--- config.mk ---
export PLATFORM = asap7
export DESIGN_NAME = fetch_pc_unit_flat
export DESIGN_NICKNAME = d
export VERILOG_FILES = /design/src/rtl/cpu_pkg.sv /design/src/rtl/fetch_pc_unit_if.sv /design/src/rtl/fetch_pc_unit_return_stack.sv /design/src/rtl/fetch_pc_unit.sv /design/src/flat_wrapper.sv
export SDC_FILE = /design/constraint.sdc
export NUM_CORES = 1
export LEC_CHECK = 0
export ABC_AREA = 0
export BUFFER_PORTS_ARGS = -buffer_cell BUFx3_ASAP7_75t_R
export CAP_MARGIN = 15
export CORE_MARGIN = 1
export CORE_UTILIZATION = 55
export CORNER = TC
export CTS_CLUSTER_SIZE = 14
export DETAILED_ROUTE_END_ITERATION = 7
export PLACE_DENSITY_LB_ADDON = 0.08
export SLEW_MARGIN = 20
export SYNTH_ARGS = -nofsm -noshare
export SYNTH_HDL_FRONTEND = slang
export SYNTH_SLANG_ARGS = --single-unit
--- constraint.sdc ---
# times in ps, capacitances in fF
create_clock -name clk -period 970 [get_ports clk]
set_input_delay 194 -clock clk [delete_from_list [all_inputs] [get_ports clk]]
set_output_delay 194 -clock clk [all_outputs]
set_load 5 [all_outputs]
--- src/rtl/cpu_pkg.sv ---
// Shared control-flow decode constants and types for the fetch stage.
package cpu_pkg;

  localparam int CPU_ADDR_W = 12;

  localparam logic [2:0] OP_BR  = 3'b101;
  localparam logic [4:0] OP_JMP = 5'b11100;
  localparam logic [4:0] OP_JSB = 5'b11101;
  localparam logic [5:0] OP_RET = 6'b111100;

  typedef enum logic [1:0] {
    BR_Z  = 2'b00,
    BR_NZ = 2'b01,
    BR_C  = 2'b10,
    BR_NC = 2'b11
  } br_cond_t;

  typedef logic [CPU_ADDR_W-1:0] addr_t;

endpackage

--- src/rtl/fetch_pc_unit_if.sv ---
// Fetch-stage bus: instruction memory address/data plus datapath flags and stall.
// stall=1 freezes PC and RAS on the next edge; there is no other flow control.
interface fetch_pc_unit_if #(
  parameter int ADDR_W  = 12,
  parameter int INSTR_W = 19
);
  logic               stall;
  logic [INSTR_W-1:0] instruction;
  logic               zero_flag;
  logic               carry_flag;
  logic [ADDR_W-1:0]  address;
  logic [ADDR_W-1:0]  pc_plus1;
  logic               branch_taken;
  logic               ras_err;

  modport master (
    input  stall, instruction, zero_flag, carry_flag,
    output address, pc_plus1, branch_taken, ras_err
  );

  modport slave (
    output stall, instruction, zero_flag, carry_flag,
    input  address, pc_plus1, branch_taken, ras_err
  );
endinterface

--- src/rtl/fetch_pc_unit_return_stack.sv ---
// Return-address LIFO. Push when full drops the oldest entry; pop when empty yields 0.
module return_stack #(
  parameter int DEPTH = 4,
  parameter int W     = 12
) (
  input  logic         clk,
  input  logic         rst_n,
  input  logic         push,
  input  logic         pop,
  input  logic [W-1:0] push_data,
  output logic [W-1:0] pop_data,
  output logic         full,
  output logic         empty,
  output logic         ovf,
  output logic         unf
);
  localparam int SP_W  = $clog2(DEPTH + 1);
  localparam int IDX_W = $clog2(DEPTH);

  logic [W-1:0]     r_mem [DEPTH];
  logic [SP_W-1:0]  r_sp;
  logic [SP_W-1:0]  w_sp_m1;
  logic [IDX_W-1:0] w_rd_idx;
  logic [IDX_W-1:0] w_wr_idx;

  assign w_sp_m1  = r_sp - SP_W'(1);
  assign w_rd_idx = w_sp_m1[IDX_W-1:0];
  assign w_wr_idx = r_sp[IDX_W-1:0];

  assign full     = (r_sp == SP_W'(DEPTH));
  assign empty    = (r_sp == '0);
  assign ovf      = push & full;
  assign unf      = pop & empty;
  assign pop_data = empty ? '0 : r_mem[w_rd_idx];

  always_ff @(posedge clk or negedge rst_n) begin
    if (!rst_n) begin
      r_sp <= '0;
      for (int i = 0; i < DEPTH; i++) r_mem[i] <= '0;
    end else if (push) begin
      if (full) begin
        // Shift out the oldest entry so the newest always sits at the top.
        for (int i = 0; i < DEPTH - 1; i++) r_mem[i] <= r_mem[i+1];
        r_mem[DEPTH-1] <= push_data;
      end else begin
        r_mem[w_wr_idx] <= push_data;
        r_sp            <= r_sp + SP_W'(1);
      end
    end else if (pop && !empty) begin
      r_sp <= w_sp_m1;
    end
  end
endmodule

--- src/rtl/fetch_pc_unit.sv ---
// PC / fetch sequencer with control-flow decode and a return-address stack.
// Optional FETCH_RAS_ERR_EN: sticky RAS error flag and trap restart on RET underflow.
module fetch_pc_unit
  import cpu_pkg::*;
#(
  parameter int               ADDR_W    = 12,
  parameter int               INSTR_W   = 19,
  parameter int               RAS_DEPTH = 4,
  parameter logic [ADDR_W-1:0] RESET_PC = '0
) (
  input  logic             clk,
  input  logic             rst,
  fetch_pc_unit_if.master  bus
);
  logic [ADDR_W-1:0]  r_pc;
  logic [ADDR_W-1:0]  w_pc_plus1;
  logic [ADDR_W-1:0]  w_next_pc;
  logic [ADDR_W-1:0]  w_offset;
  logic [ADDR_W-1:0]  w_pop_data;
  logic [INSTR_W-1:0] w_instr;
  logic               w_is_br, w_is_jmp, w_is_jsb, w_is_ret;
  logic               w_cond_true, w_taken;
  logic               w_push, w_pop;
  logic               w_full, w_empty, w_ovf, w_unf;
  logic               w_unused;
  br_cond_t           w_cond;

  assign w_instr    = bus.instruction;
  assign w_pc_plus1 = r_pc + ADDR_W'(1);
  assign w_is_br    = (w_instr[18:16] == OP_BR);
  assign w_is_jmp   = (w_instr[18:14] == OP_JMP);
  assign w_is_jsb   = (w_instr[18:14] == OP_JSB);
  assign w_is_ret   = (w_instr[18:13] == OP_RET);
  assign w_cond     = br_cond_t'(w_instr[15:14]);
  assign w_offset   = {{(ADDR_W-8){w_instr[7]}}, w_instr[7:0]};

  always_comb begin
    w_cond_true = 1'b0;
    case (w_cond)
      BR_Z:    w_cond_true =  bus.zero_flag;
      BR_NZ:   w_cond_true = ~bus.zero_flag;
      BR_C:    w_cond_true =  bus.carry_flag;
      BR_NC:   w_cond_true = ~bus.carry_flag;
      default: w_cond_true = 1'b0;
    endcase
  end

  always_comb begin
    w_next_pc = w_pc_plus1;
    w_taken   = 1'b0;
    w_push    = 1'b0;
    w_pop     = 1'b0;
    if (w_is_br && w_cond_true) begin
      w_taken   = 1'b1;
      w_next_pc = w_pc_plus1 + w_offset;
    end else if (w_is_jmp) begin
      w_taken   = 1'b1;
      w_next_pc = w_instr[ADDR_W-1:0];
    end else if (w_is_jsb) begin
      w_taken   = 1'b1;
      w_push    = ~bus.stall;
      w_next_pc = w_instr[ADDR_W-1:0];
    end else if (w_is_ret) begin
      w_taken   = 1'b1;
      w_pop     = ~bus.stall;
      w_next_pc = w_pop_data;
`ifdef FETCH_RAS_ERR_EN
      if (w_empty) w_next_pc = RESET_PC;
`endif
    end
  end

  always_ff @(posedge clk or negedge rst) begin
    if (!rst) r_pc <= RESET_PC;
    else if (!bus.stall) r_pc <= w_next_pc;
  end

  return_stack #(.DEPTH(RAS_DEPTH), .W(ADDR_W)) u_ras (
    .clk       (clk),
    .rst_n     (rst),
    .push      (w_push),
    .pop       (w_pop),
    .push_data (w_pc_plus1),
    .pop_data  (w_pop_data),
    .full      (w_full),
    .empty     (w_empty),
    .ovf       (w_ovf),
    .unf       (w_unf)
  );

`ifdef FETCH_RAS_ERR_EN
  logic r_ras_err;
  always_ff @(posedge clk or negedge rst) begin
    if (!rst) r_ras_err <= 1'b0;
    else if (w_ovf || w_unf) r_ras_err <= 1'b1;
  end
  assign bus.ras_err = r_ras_err;
  assign w_unused    = ^{w_instr[12:8], w_full};
`else
  assign bus.ras_err = 1'b0;
  assign w_unused    = ^{w_instr[12:8], w_full, w_empty, w_ovf, w_unf};
`endif

  assign bus.address      = r_pc;
  assign bus.pc_plus1     = w_pc_plus1;
  assign bus.branch_taken = w_taken;
endmodule
--- src/flat_wrapper.sv ---
// flat-port wrapper written by rule: the top's interface ports become plain ports
module fetch_pc_unit_flat import cpu_pkg::*;
#(
  parameter int               ADDR_W    = 12,
  parameter int               INSTR_W   = 19,
  parameter int               RAS_DEPTH = 4,
  parameter logic [ADDR_W-1:0] RESET_PC = '0
)
  (clk, rst, bus_stall, bus_instruction, bus_zero_flag, bus_carry_flag, bus_address, bus_pc_plus1, bus_branch_taken, bus_ras_err);
  fetch_pc_unit_if #(.ADDR_W(ADDR_W), .INSTR_W(INSTR_W)) bus_i ();
  input  logic clk;
  input  logic rst;
  input wire logic [$bits(bus_i.stall)-1:0] bus_stall;
  input wire logic [$bits(bus_i.instruction)-1:0] bus_instruction;
  input wire logic [$bits(bus_i.zero_flag)-1:0] bus_zero_flag;
  input wire logic [$bits(bus_i.carry_flag)-1:0] bus_carry_flag;
  output wire logic [$bits(bus_i.address)-1:0] bus_address;
  output wire logic [$bits(bus_i.pc_plus1)-1:0] bus_pc_plus1;
  output wire logic [$bits(bus_i.branch_taken)-1:0] bus_branch_taken;
  output wire logic [$bits(bus_i.ras_err)-1:0] bus_ras_err;
  assign bus_i.stall = bus_stall;
  assign bus_i.instruction = bus_instruction;
  assign bus_i.zero_flag = bus_zero_flag;
  assign bus_i.carry_flag = bus_carry_flag;
  assign bus_address = bus_i.address;
  assign bus_pc_plus1 = bus_i.pc_plus1;
  assign bus_branch_taken = bus_i.branch_taken;
  assign bus_ras_err = bus_i.ras_err;
  fetch_pc_unit #(.ADDR_W(ADDR_W), .INSTR_W(INSTR_W), .RAS_DEPTH(RAS_DEPTH), .RESET_PC(RESET_PC)) u_core (.clk(clk), .rst(rst), .bus(bus_i));
endmodule
== Word-level counts from Yosys, hierarchy flattened ==
Index checks and enable logic that the tools add are counted.

* $add $sub $neg: 4
* Magnitude comparators: 3
* Equality and inequality tests: 9
* Multiplexer cells: 27
* Bitwise gates (word level): 5
* Reductions and logical operators: 8

{| class="wikitable"
|+ Operator list
! cell !! number
|-
| 12-bit two-way mux || 8
|-
| 48-bit bitwise mux || 1
|-
| 48-bit two-way mux || 1
|-
| 12-bit binary-select mux with 2-bit select || 1
|-
| 12-bit demux with 2-bit select || 1
|-
| 12-bit by 1-bit adder with 12-bit output, second input constant || 1
|-
| 12-bit adder || 1
|-
| 1-bit two-way mux || 11
|-
| 5-bit equality test, second input constant || 2
|-
| 3-bit two-way mux || 3
|-
| 3-bit equality test, second input constant || 2
|-
| 6-bit equality test, second input constant || 1
|-
| 3-bit >= comparator, second input constant || 2
|-
| 2-bit inverter with 3-bit output || 2
|-
| 2-bit equality test, second input constant || 2
|-
| 1-bit case mux with 4 select lines || 1
|-
| 3-bit by 1-bit adder with 3-bit output, second input constant || 1
|-
| 1-bit logical AND || 3
|-
| 3-bit zero test || 1
|-
| 3-bit by 1-bit < comparator with 1-bit output, second input constant || 1
|-
| 1-bit inverter || 3
|-
| 3-bit by 1-bit subtractor with 3-bit output, second input constant || 1
|-
| 2-bit by 1-bit equality test with 1-bit output, second input constant || 1
|-
| 2-bit zero test || 1
|-
| other kinds (4) || 4
|}

* Bits in registers: 63
* Input port bits: 24
* Output and inout port bits: 26
* Logic and storage cells: 62

== Logic depth before layout (Yosys ltp) ==
Gate-level depths: netlist of run 1.

* Depth after elaboration: 10
* Mapped depth: 14
* Mapped depth without buffers: 13

== Hierarchy ==
A second synthesis of run 1 with hierarchy kept.

* Cells, all modules: 631
* Area total of the unflattened synthesis: 82.348 um2

{| class="wikitable"
|+ Modules (own cells, without submodules)
! module !! instances !! cells an instance !! area an instance (um2)
|-
| return_stack || 1 || 389 || 54.077
|-
| fetch_pc_unit || 1 || 242 || 28.271
|}

== Worst setup path after synthesis of run 1 ==
No wires, ideal clock.

* Kind: input port to output port
* Start: in bus_instruction[15]
* End: out bus_branch_taken
* Data arrival time: 368.1 ps
* Slack: 407.9 ps
* Cell stages on the path: 7
* Path through: AND2x2 > AO21x1 > XNOR2x2 > OR3x1 > BUFx6f > AND2x2 > INVx1

* Word-level cells in the longest chain between the ends: 5

{| class="wikitable"
|+ Ends and longest elaborated chain
! item !! line !! source
|-
| from (decl) || flat_wrapper.sv:14 || <nowiki>input wire logic [$bits(bus_i.instruction)-1:0] bus_instruction;</nowiki>
|-
| 6-bit equality test || fetch_pc_unit.sv:33 || <nowiki>assign w_is_ret = (w_instr[18:13] == OP_RET);</nowiki>
|-
| 1-bit two-way mux || fetch_pc_unit.sv:63 || <nowiki>end else if (w_is_ret) begin</nowiki>
|-
| 1-bit two-way mux || fetch_pc_unit.sv:59 || <nowiki>end else if (w_is_jsb) begin</nowiki>
|-
| 1-bit two-way mux || fetch_pc_unit.sv:56 || <nowiki>end else if (w_is_jmp) begin</nowiki>
|-
| 1-bit two-way mux * || fetch_pc_unit.sv:53 || <nowiki>if (w_is_br && w_cond_true) begin</nowiki>
|-
| to (decl) || flat_wrapper.sv:19 || <nowiki>output wire logic [$bits(bus_i.branch_taken)-1:0] bus_branch_taken;</nowiki>
|}

Every way passes the cells marked *; elsewhere a longest branch is shown, timed or not.

== Worst setup path in the final report of run 1 ==
Same ends and word-level chain as after synthesis.

==> results.md, run 1 <==
- Die Span X: 13.3 um
- WL M2: 567 um
- Mapped Cells: 508
- Area fraction in compound gates after synthesis: 0.330
- DRC: 0
- Post-synthesis area per instance: 0.137 um^2
- Top post-synthesis cells by area: DFFASRHQNx1 (34%), AO21x1 (6.4%), OA211x2 (6.0%)
- CP arrival: 437 ps
- Tot Pwr: 442 uW
- Setup_tns: 0 ps
- Worst R2R Setup Slack: 423 ps
- Adder-cell share of the synthesized area: 0.0134
- Post-cts sizing count: 0
- Worst-path clk slew: 22 ps
- Post-Syn Area: 69.6 um^2
- Total grt overflow: 0
- Worst skew pair latency: 63 ps
- RSZ-0062 raised after global routing: no
- GR Util All Layers: 0.108
- Routed M3 length: 760 um
- Register bit count reported by yosys: 63
- Async S/R FF share, synth: 1.00
- Die area: 176 um^2
- Worst hold path stage count: 1
- Xor/xnor share of the synthesized area: 0.0725
- Critical path peak fanout: 16
- First-pass DRT Iterations: 4
- Max Slew Vio Count: 0
- Clock skew: 3.92 ps
- Startpoint types: primary input
- Via Count: 5306
- FP Rows: 41
- Hold Path Class: register to register
- Syn-to-layout area delta: 11.5%
- DP HPWL: 1060 um
- Leading area contributor after synthesis: DFFASRHQNx1
- Main synth FF type: DFFASRHQNx1
- Largest net degree at the start of global routing: 64
- Routed vias/inst: 7.80
- Relative slew slack: 0.335
- Core footprint: 124 um^2
- Critical path capture point type: output pin
- Synth Warn #: 1
- Largest family of logic cells by synthesized area: compound AO/OA/AOI/OAI gates
- # setup viols final: 0
- Layout net count: 619
- Simple-Gate Fraction of Synth Area: 0.155
- H-tree depth: 3
- Reg2Reg Depth: 13
- Fin crit period: 631 ps
- RR Startpoint: u_core.bus.address[0]
- Crit share post-route: 0.650
- Sequential area share after synthesis: 0.343
- Post-CTS Setup Repair Bufs: 0
- VDD IR max: 3.38 mV
- Num CTS Buffers: 9
- N_diodes: 0
- Top cell type's share of synthesized area: 0.343
- Die Height: 13.3 um
- Required @ worst endpoint: 776 ps
- Cell with the most instances after synthesis: DFFASRHQNx1
- CTS Sinks: 63
- Vias in the first global route: 4636
- Crit. Startpoint: bus_instruction[15]
- CTS Buffer Depth: 2
- Critical path class: primary input to output pin
- Leakage: 0.0580 uW
- DR WL/cell: 2.28 um
- Port bufs: 47
- Fmax: 1590 MHz
- Final Wtd Congestion: 0.547
- PwrDens: 5700 nW/um^2
- # fillers: 707
- CTS hold repair buffers: 0
- Unique cell type count in the Yosys netlist: 46
- M4 wire length: 184 um
- Post-Route WL: 1550 um
- CTS tree: built
- Final Hold Viols: 0
- Commonest cells in the netlist: DFFASRHQNx1 (63), AO21x1 (51), INVx1 (50), OA211x2 (36), NAND2x1 (35)
- IO Count: 50
- Starting Density: 0.563
- Max-cap viol count: 0
- Tightest Pin Transition: 213 ps
- DRT antenna net count: 0
- Status: completed
- Crit path capture: bus_branch_taken
- Detailed Route Iter0 Violations: 126
- FF-to-FF End: u_core.bus.address[11]
- Share of layout cells above drive strength 1: 0.360
- CTS Root Cell: BUFx4
- First-pass GRT wire length: 2410 um
-- cell families after synthesis --
logic type                 Yosys count
AOI/OAI and AO/OA                  191
xor gates and xnor gates            31
adders and majority gates            6
buffers and inverters               95
DFF                                 63
other                                2
and+or+nand+nor                    120
-- routing by layer --
layer	track usage	part of all wire	up-vias
M1	-	-	1887
M2	0.262	0.37	2972
M3	0.212	0.49	400
M4	0.0245	0.12	47
M5	0.0322	0.025	0
M6	0	0	0
M7	0	0	-
-- cell type report --
class                           instances  area [um^2]  share of cell area
Clock buffer                           14         1.55              0.0199
Clock inverter                          2        0.146             0.00188
Inverter                               58         2.80              0.0360
Multi-Input combinational cell        348         39.8               0.513
Sequential cell                        63         23.9               0.308
Tap cell                               82         2.39              0.0308
Tie cell                               64         2.80              0.0360
Timing Repair Buffer                   49         4.29              0.0552
-- report_power, final --
| part | internal [uW] | switching [uW] |
|---|---|---|
| Sequential | 106 | 31.0 |
| Combinational | 120 | 128 |
| Clock | 29.0 | 28.3 |
| Total | 255 | 187 |
-- registers in the layout, summed over array words and instances (netlist names) --
register            cells
u_core.bus.address     12
u_core.u_ras.r_mem     48
u_core.u_ras.r_sp       3
-- stage by stage --
| stage | hold WS (ps) | utilization | std cells | worst slack, ps | area [um^2] |
|---|---|---|---|---|---|
| 2_1_floorplan | 56.4 | - | 570 | 408 | 72.3 |
| 4_1_cts | 58.0 | 0.628 | 680 | 340 | 77.7 |
| 3_3_place_gp | 58.4 | 0.614 | 664 | 340 | 76.0 |
| 3_5_place_dp | 58.5 | 0.614 | 664 | 340 | 76.0 |
| 5_1_grt | 59.2 | 0.628 | 680 | 324 | 77.7 |
| 6_report | 57.8 | 0.628 | 680 | 339 | 77.7 |
-- worst min path at each step --
| stage | start | endpoint | slack, ps |
|---|---|---|---|
| floorplan | u_core.u_ras.r_mem[33] | u_core.u_ras.r_mem[33] | 56 |
| global placement | u_core.u_ras.r_mem[44] | u_core.u_ras.r_mem[44] | 58 |
| detailed placement | u_core.u_ras.r_mem[26] | u_core.u_ras.r_mem[26] | 58 |
| CTS | u_core.u_ras.r_mem[26] | u_core.u_ras.r_mem[26] | 58 |
| global route | u_core.u_ras.r_mem[47] | u_core.u_ras.r_mem[47] | 59 |
| finish | u_core.u_ras.r_mem[40] | u_core.u_ras.r_mem[40] | 58 |
-- worst max-delay path: stages --
cell and delay [ps]:
BUFx3 15, INVx1 13, AND4x1 75, INVx1 28, AND2x2 39, AND2x2 29
INVx1 15, BUFx3 26
-- cells in the final DEF (no fill, tap or decap), types with 2 or more instances in the layout --
cell type and instances:
DFFASRHQNx1 63, TIEHIx1 63, AO21x1 51, INVx1 50, BUFx3 49, OA211x2 36, NAND2x1 35, XNOR2x2 26
NOR2x1 25, OAI22x1 24, OA22x2 22, OR2x2 17, OR3x1 14, AOI21x1 12, OAI21x1 12, OA21x2 10
AND2x2 10, AND3x1 10, BUFx4 9, AO221x1 8, XNOR2x1 5, AO222x2 5, INVx3 4, MAJx2 4
INVx2 3, OA222x2 3, BUFx2 3, NOR3x1 2, INVx5 2, AND4x1 2, AO21x2 2, FAx1 2
BUFx10 2
(Power assumes the default switching activity.)
==> run 2: changes to the inputs <==
Settings changed: ABC_AREA 0 to 1.
Clock period 970 ps to 550 ps, I/O delays scaled along.
==> run 2 against run 1 <==
  * Hold slack better by 1.2 ps
  * Wire length is 1.1% lower
  * Global-route usage about the same
  * Via count grew 1.7%
  * Count of clock-buffer cells in the layout is 2 lower
  * Synthesized area up 0.44%
  * Synthesized cell count increased by 10%
  * Sequential power is 86% higher
  * Die area increased by 0.38%
  * Critical endpoint is now bus_pc_plus1[9]
==> results.md, run 2 <==
- Cell with the most instances after synthesis: INVx1
- Sw power: 350 uW (+87%)
- Sequential area share after synthesis: 0.342 (-0.00150)
- Critical path class: register to output pin
- Die Span X: 13.3 um (+0.19%)
- RSZ-0062 raised after global routing: no
- Seq pwr share: 0.319 (+0.010)
- Syn-to-layout area delta: 13.5%
- Top cell type's share of synthesized area: 0.342 (-0.00150)
- Biggest register: u_core.u_ras.r_mem
- Critical path capture point type: output pin
- Final Wtd Congestion: 0.559 (+2.3%)
- Port bufs: 47 (unchanged)
- Main synth FF type: DFFASRHQNx1
- IO Count: 50 (unchanged)
- Max Slew Vio Count: 0 (unchanged)
- First-pass DRT Iterations: 4 (unchanged)
- Via Count: 5395 (+1.7%)
- Die Height: 13.3 um (+0.19%)
- Post-CTS Setup Repair Bufs: 0 (unchanged)
- Switching Fraction: 0.438 (+0.0143)
- CTS Buffer Depth: 2 (unchanged)
- Total grt overflow: 0 (unchanged)
- GR Util All Layers: 0.108 (+0.000473)
- Max reg flops: 48 (unchanged)
- Layout net count: 686 (+11%)
- Unique cell type count in the Yosys netlist: 38 (-17%)
- Most frequent cells in the layout: INVx1 (101), AO21x1 (70), DFFASRHQNx1 (63), TIEHIx1 (63), BUFx3 (57)
- Int Pwr: 449 uW (+76%)
- Largest net degree at the start of global routing: 64 (unchanged)
- Clk pwr share: 0.130 (about the same)
- Leading area contributor after synthesis: DFFASRHQNx1
- Startpoint types: register
- Final Non-Filler Cells: 745 (+9.6%)
- Post-cts sizing count: 0 (unchanged)
- Worst skew pair latency: 63 ps (about the same)
- Mapped Cells: 560 (+10%)
- RR Startpoint: u_core.bus.address[1]
- DR WL/cell: 2.06 um (-9.7%)
- Tightest Pin Transition: 215 ps (+2.02 ps)
- Detailed Route Iter0 Violations: 90 (-29%)
- FP Rows: 41 (unchanged)
- Critical path peak fanout: 9 (-7)
- Commonest non-fill, non-tap cell in the layout: INVx1
- CP arrival: 363 ps (-73 ps)
- Reg2Reg Depth: 13 (unchanged)
- Starting Density: 0.562 (about the same)
- Status: completed
- Worst R2R Setup Slack: 131 ps (-293 ps)
- Fin crit period: 473 ps
- Final Hold Viols: 0 (unchanged)
- Post-Route WL: 1540 um (-1.1%)
- Share of layout cells above drive strength 1: 0.234 (-0.126)
- # fillers: 727 (+2.8%)
- # setup viols final: 0 (unchanged)
- CTS tree: built
- Multi-input gate area: 38.9 um^2 (-2.2%)
- Hold_sp: u_core.u_ras.r_mem[43]
- CTS Root Cell: BUFx4
- CTS Sinks: 63 (unchanged)
- Async S/R FF share, synth: 1.00 (unchanged)
- Combinational share of power: 0.551 (-0.011)
- VDD IR max: 5.63 mV (+67%)
- CTS hold repair buffers: 0 (unchanged)
- Post-Syn Area: 69.9 um^2 (+0.44%)
- PwrDens: 10100 nW/um^2 (+77%)
- Num CTS Buffers: 9 (unchanged)
- DP HPWL: 1120 um (+4.9%)
- Setup_tns: 0 ps (unchanged)
- Leakage: 0.0550 uW (-5.1%)
- DRT antenna net count: 0 (unchanged)
- Core footprint: 124 um^2 (+0.48%)
- Worst-path clk slew: 21 ps (about the same)
- Hold endpoint: u_core.u_ras.r_mem[43]
- Register bit count reported by yosys: 63 (unchanged)
- Vias in the first global route: 4965 (+7.1%)
- Top post-synthesis cells by area: DFFASRHQNx1 (34%), AO21x1 (8.8%), NOR2x1 (7.0%)
- Max-cap viol count: 0 (unchanged)
- Pre-CTS WS: 134 ps (-207 ps)
- DRC: 0 (unchanged)
- Relative slew slack: 0.329 (-0.00632)
- Hold Path Class: register to register
- Required @ worst endpoint: 440 ps (-336 ps)
- Worst hold path stage count: 1 (unchanged)
- Post-synthesis area per instance: 0.125 um^2 (-8.9%)
- Setup ws final: 76.6 ps (-263 ps)
- Inst Count DP: 731 (+10%)
- N_diodes: 0 (unchanged)
- FF-to-FF End: u_core.bus.address[9]
- Commonest cells in the netlist: INVx1 (101), AO21x1 (70), DFFASRHQNx1 (63), NOR2x1 (56), OA21x2 (30)
- Synth Warn #: 1 (unchanged)
- Fmax: 2110 MHz
- Routed vias/inst: 7.24 (-7.2%)
- First-pass GRT wire length: 2460 um (+1.9%)
- H-tree depth: 3 (unchanged)
- Register area: 23.9 um^2 (unchanged)
- Die area: 176 um^2 (+0.38%)
- Crit share post-route: 0.861
- Clock skew: 3.72 ps (-0.204 ps)
## run 2: changes by cell type in the layout (fill, tap and decap cells not counted), moves of 21 or more
cell / previous run / this run
OA211x2: 36 / 5
INVx1: 50 / 101
OA22x2: 22 / 0
AO22x1: 1 / 22
XNOR2x2: 26 / 2
NOR2x1: 25 / 56
## run 2: logic make-up after synthesis
group | synth area share
other | 0.00125
AND/OR/NAND/NOR | 0.177
AO/OA/AOI/OAI | 0.335
buffers and inverters | 0.101
XOR/XNOR | 0.0369
flip-flops | 0.342
adder cells (fa/ha/maj) | 0.00771
## run 2: worst max path at each step
stage | from | endpoint | slack, ps
after floorplan | u_core.bus.address[0] | u_core.bus.address[9] | 112
after global placement | u_core.u_ras.r_sp[1] | u_core.bus.address[6] | 138
final | u_core.bus.address[0] | bus_pc_plus1[9] | 77
after global routing | u_core.bus.address[1] | bus_pc_plus1[9] | 57
after detailed placement | u_core.bus.address[1] | u_core.bus.address[9] | 134
after CTS | u_core.bus.address[0] | bus_pc_plus1[9] | 73
## run 2: power by group through the flow
| stage | clock network (uW) | registers [uW] | logic (uW) |
|---|---|---|---|
| 4_1_cts | 105 | 254 | 440 |
| 2_1_floorplan | 0 | 248 | 376 |
| 5_1_grt | 109 | 258 | 462 |
| 6_report | 104 | 255 | 441 |
| 3_3_place_gp | 0 | 257 | 434 |
| 3_5_place_dp | 0 | 258 | 438 |
## run 2: stage by stage
stage	total power, uW	cell area, um^2	utilization	hold slack (ps)
after floorplan	623	72.6	-	56.4
after global placement	691	77.7	0.625	57.8
after detailed placement	696	77.7	0.625	59.6
after CTS	799	79.4	0.638	59.1
after global routing	829	79.4	0.638	61.1
final	799	79.4	0.638	59.1
## run 2: final cells by class
class                   instances  share of cell area
tie cells                      64              0.0353
multi-input cells             359               0.490
flip-flops and latches         63               0.301
well taps                      82              0.0301
clock inverters                 2             0.00184
inverters                     106              0.0593
repair buffers                 57              0.0628
clock buffers                  12              0.0193
## run 2: worst max-delay path: stages, from the launching register on
cell and delay [ps]:
DFFASRHQNx1 74, NOR2x2 29, NAND2x2 39, NOR2x2 26, NAND2x2 28, NOR2x1 27, NOR2x1 36, BUFx3 34
## run 2: per-layer routing
layer | GRT usage | vias up | routed length, um
M3 | 0.217 | 365 | 755
M4 | 0.0318 | 43 | 193
M7 | 0 | - | 0
M2 | 0.254 | 2980 | 545
M6 | 0 | 0 | 1
M1 | - | 2005 | -
M5 | 0.0288 | 2 | 39
==> run 3: changes to the inputs <==
Settings changed: CORE_UTILIZATION 55 to 40.
==> run 3 against run 2 <==
  * Non-clock buffer count increased by 1
  * Count of clock-buffer cells in the layout rose by 2
  * Combinational power up 2%
  * Largest power group unchanged
==> results.md, run 3 (synthesized netlist as in run 2, its figures left out) <==
- Final Hold Viols: 0 (unchanged)
- RSZ-0062 raised after global routing: no
- Status: completed
- H-tree depth: 3 (unchanged)
- Post-Route WL: 1670 um (+8.7%)
- Num CTS Buffers: 9 (unchanged)
- Clk pwr share: 0.125 (-0.005)
- GR Util All Layers: 0.0890 (-0.0194)
- Inst Count DP: 746 (+2.1%)
- Layer carrying the most global-route usage: M2
- Max Slew Vio Count: 0 (unchanged)
- Layout net count: 687 (+0.15%)
- Switching Fraction: 0.441 (+0.00325)
- CTS hold repair buffers: 0 (unchanged)
- Clock skew: 3.91 ps (+0.191 ps)
- Critical path class: register to output pin
- PwrDens: 10000 nW/um^2 (-0.62%)
- Setup_tns: 0 ps (unchanged)
- Final Non-Filler Cells: 762 (+2.3%)
- Seq pwr share: 0.314 (-0.005)
- Fmax: 2110 MHz (-0.16%)
- Max reg flops: 48 (unchanged)
- Startpoint types: register
- Commonest non-fill, non-tap cell in the layout: INVx1
- Starting Density: 0.409 (-0.153)
- M4 Use GR: 0.0170 (-0.0148)
- Fin crit period: 474 ps (+0.751 ps)
- DRC: 0 (unchanged)
- Max-cap viol count: 0 (unchanged)
- Total grt overflow: 0 (unchanged)
- First-pass GRT wire length: 2560 um (+4.2%)
- Most frequent cells in the layout: INVx1 (101), AO21x1 (70), DFFASRHQNx1 (63), TIEHIx1 (63), BUFx3 (58)
- Biggest register: u_core.u_ras.r_mem
- Detailed Route Iter0 Violations: 116 (+29%)
- Crit share post-route: 0.862 (+0.00137)
- Die Height: 15.2 um (+15%)
- Via Count: 5366 (-0.54%)
- Routed vias/inst: 7.04 (-2.8%)
- Pre-CTS WS: 131 ps (-2.98 ps)
- Leakage: 0.0550 uW (about the same)
- Worst hold margin: 58.1 ps (-0.960 ps)
- M2 Resource Use GR: 0.210 (-0.0439)
- Final Wtd Congestion: 0.567 (+1.4%)
- Sw power: 353 uW (+0.74%)
- Post-cts sizing count: 0 (unchanged)
- Die Span X: 15.2 um (+15%)
- CTS Sinks: 63 (unchanged)
- CTS Buffer Depth: 2 (unchanged)
- Required @ worst endpoint: 440 ps (about the same)
- IO Count: 50 (unchanged)
- Critical path peak fanout: 9 (unchanged)
- Die area: 232 um^2 (+31%)
- Vias in the first global route: 4960 (-0.10%)
- Syn-to-layout area delta: 14.2%
- Worst R2R Setup Slack: 127 ps (-4 ps)
- Worst skew pair latency: 63 ps (about the same)
- CTS Root Cell: BUFx4
- Critical path capture point type: output pin
- # fillers: 922 (+27%)
- CTS tree: built
- First-pass DRT Iterations: 4 (unchanged)
- VDD IR max: 1.96 mV (-65%)
- DRT antenna net count: 0 (unchanged)
- DR WL/cell: 2.19 um (+6.3%)
- # setup viols final: 0 (unchanged)
- CP arrival: 364 ps (about the same)
- Util after Layout: 0.468 (-0.171)
- Post-CTS Setup Repair Bufs: 0 (unchanged)
- Setup ws final: 75.9 ps (-0.751 ps)
- Relative slew slack: 0.368 (+0.0392)
- Hold Path Class: register to register
- DP HPWL: 1190 um (+6.3%)
- Tightest Pin Transition: 202 ps (-12.5 ps)
- Core footprint: 171 um^2 (+37%)
- Worst-path clk slew: 21 ps (about the same)
- Port bufs: 47 (unchanged)
- FP Rows: 48 (+17%)
- N_diodes: 0 (unchanged)
- Int Pwr: 447 uW (-0.58%)
- Largest net degree at the start of global routing: 64 (unchanged)
- M3 usage: 0.180 (-0.0366)
- Combinational share of power: 0.561 (+0.010)
- Share of layout cells above drive strength 1: 0.237 (+0.00345)
-- run 3: cell count changes in the layout (fill, tap and decap cells not counted), sizes merged --
cell  before  now
BUF       69   72
-- run 3: area by class of cell --
class / instances / area, um^2 / area share
Tie cell: 64 / 2.80 / 0.0350
Clock inverter: 2 / 0.160 / 0.00201
Multi-Input combinational cell: 359 / 38.9 / 0.487
Timing Repair Buffer: 58 / 5.07 / 0.0635
Inverter: 106 / 4.71 / 0.0590
Tap cell: 96 / 2.80 / 0.0350
Clock buffer: 14 / 1.52 / 0.0190
Sequential cell: 63 / 23.9 / 0.299
-- run 3: power groups by stage --
stage          clock [uW]  sequential, uW  combinational, uW
2_1_floorplan           0             248                376
3_3_place_gp            0             254                444
3_5_place_dp            0             255                446
4_1_cts               102             251                448
5_1_grt               106             255                470
6_report              100             251                448
-- run 3: worst max-delay path, stage by stage (launching register included) --
cell	delay, ps
DFFASRHQNx1	76
NOR2x2	28
NAND2x2	40
NOR2x2	27
NAND2x2	28
NOR2x1	27
NOR2x1	34
BUFx3	34
-- run 3: layer usage --
layer	wire, um	vias up
M5	47	0
M3	807	246
M2	703	3063
M1	-	2009
M7	0	-
M4	111	48
M6	0	0
-- run 3: through the flow --
| stage | power, uW | instance area [um^2] |
|---|---|---|
| final | 799 | 79.9 |
| after global placement | 698 | 78.2 |
| after detailed placement | 701 | 78.2 |
| after CTS | 801 | 79.9 |
| after global routing | 830 | 79.9 |
| after floorplan | 623 | 72.6 |
-- run 3: final timing paths --
kind	depth (start not counted)	from	to
max in group asynchronous	1	rst	u_core.bus.address[3]
min in group asynchronous	1	rst	u_core.u_ras.r_mem[23]
worst min-delay path	1	u_core.u_ras.r_mem[43]	u_core.u_ras.r_mem[43]
worst max-delay path	7	u_core.bus.address[1]	bus_pc_plus1[9]
worst max register to register	8	u_core.u_ras.r_sp[0]	u_core.bus.address[6]
worst min register to register	1	u_core.u_ras.r_mem[43]	u_core.u_ras.r_mem[43]
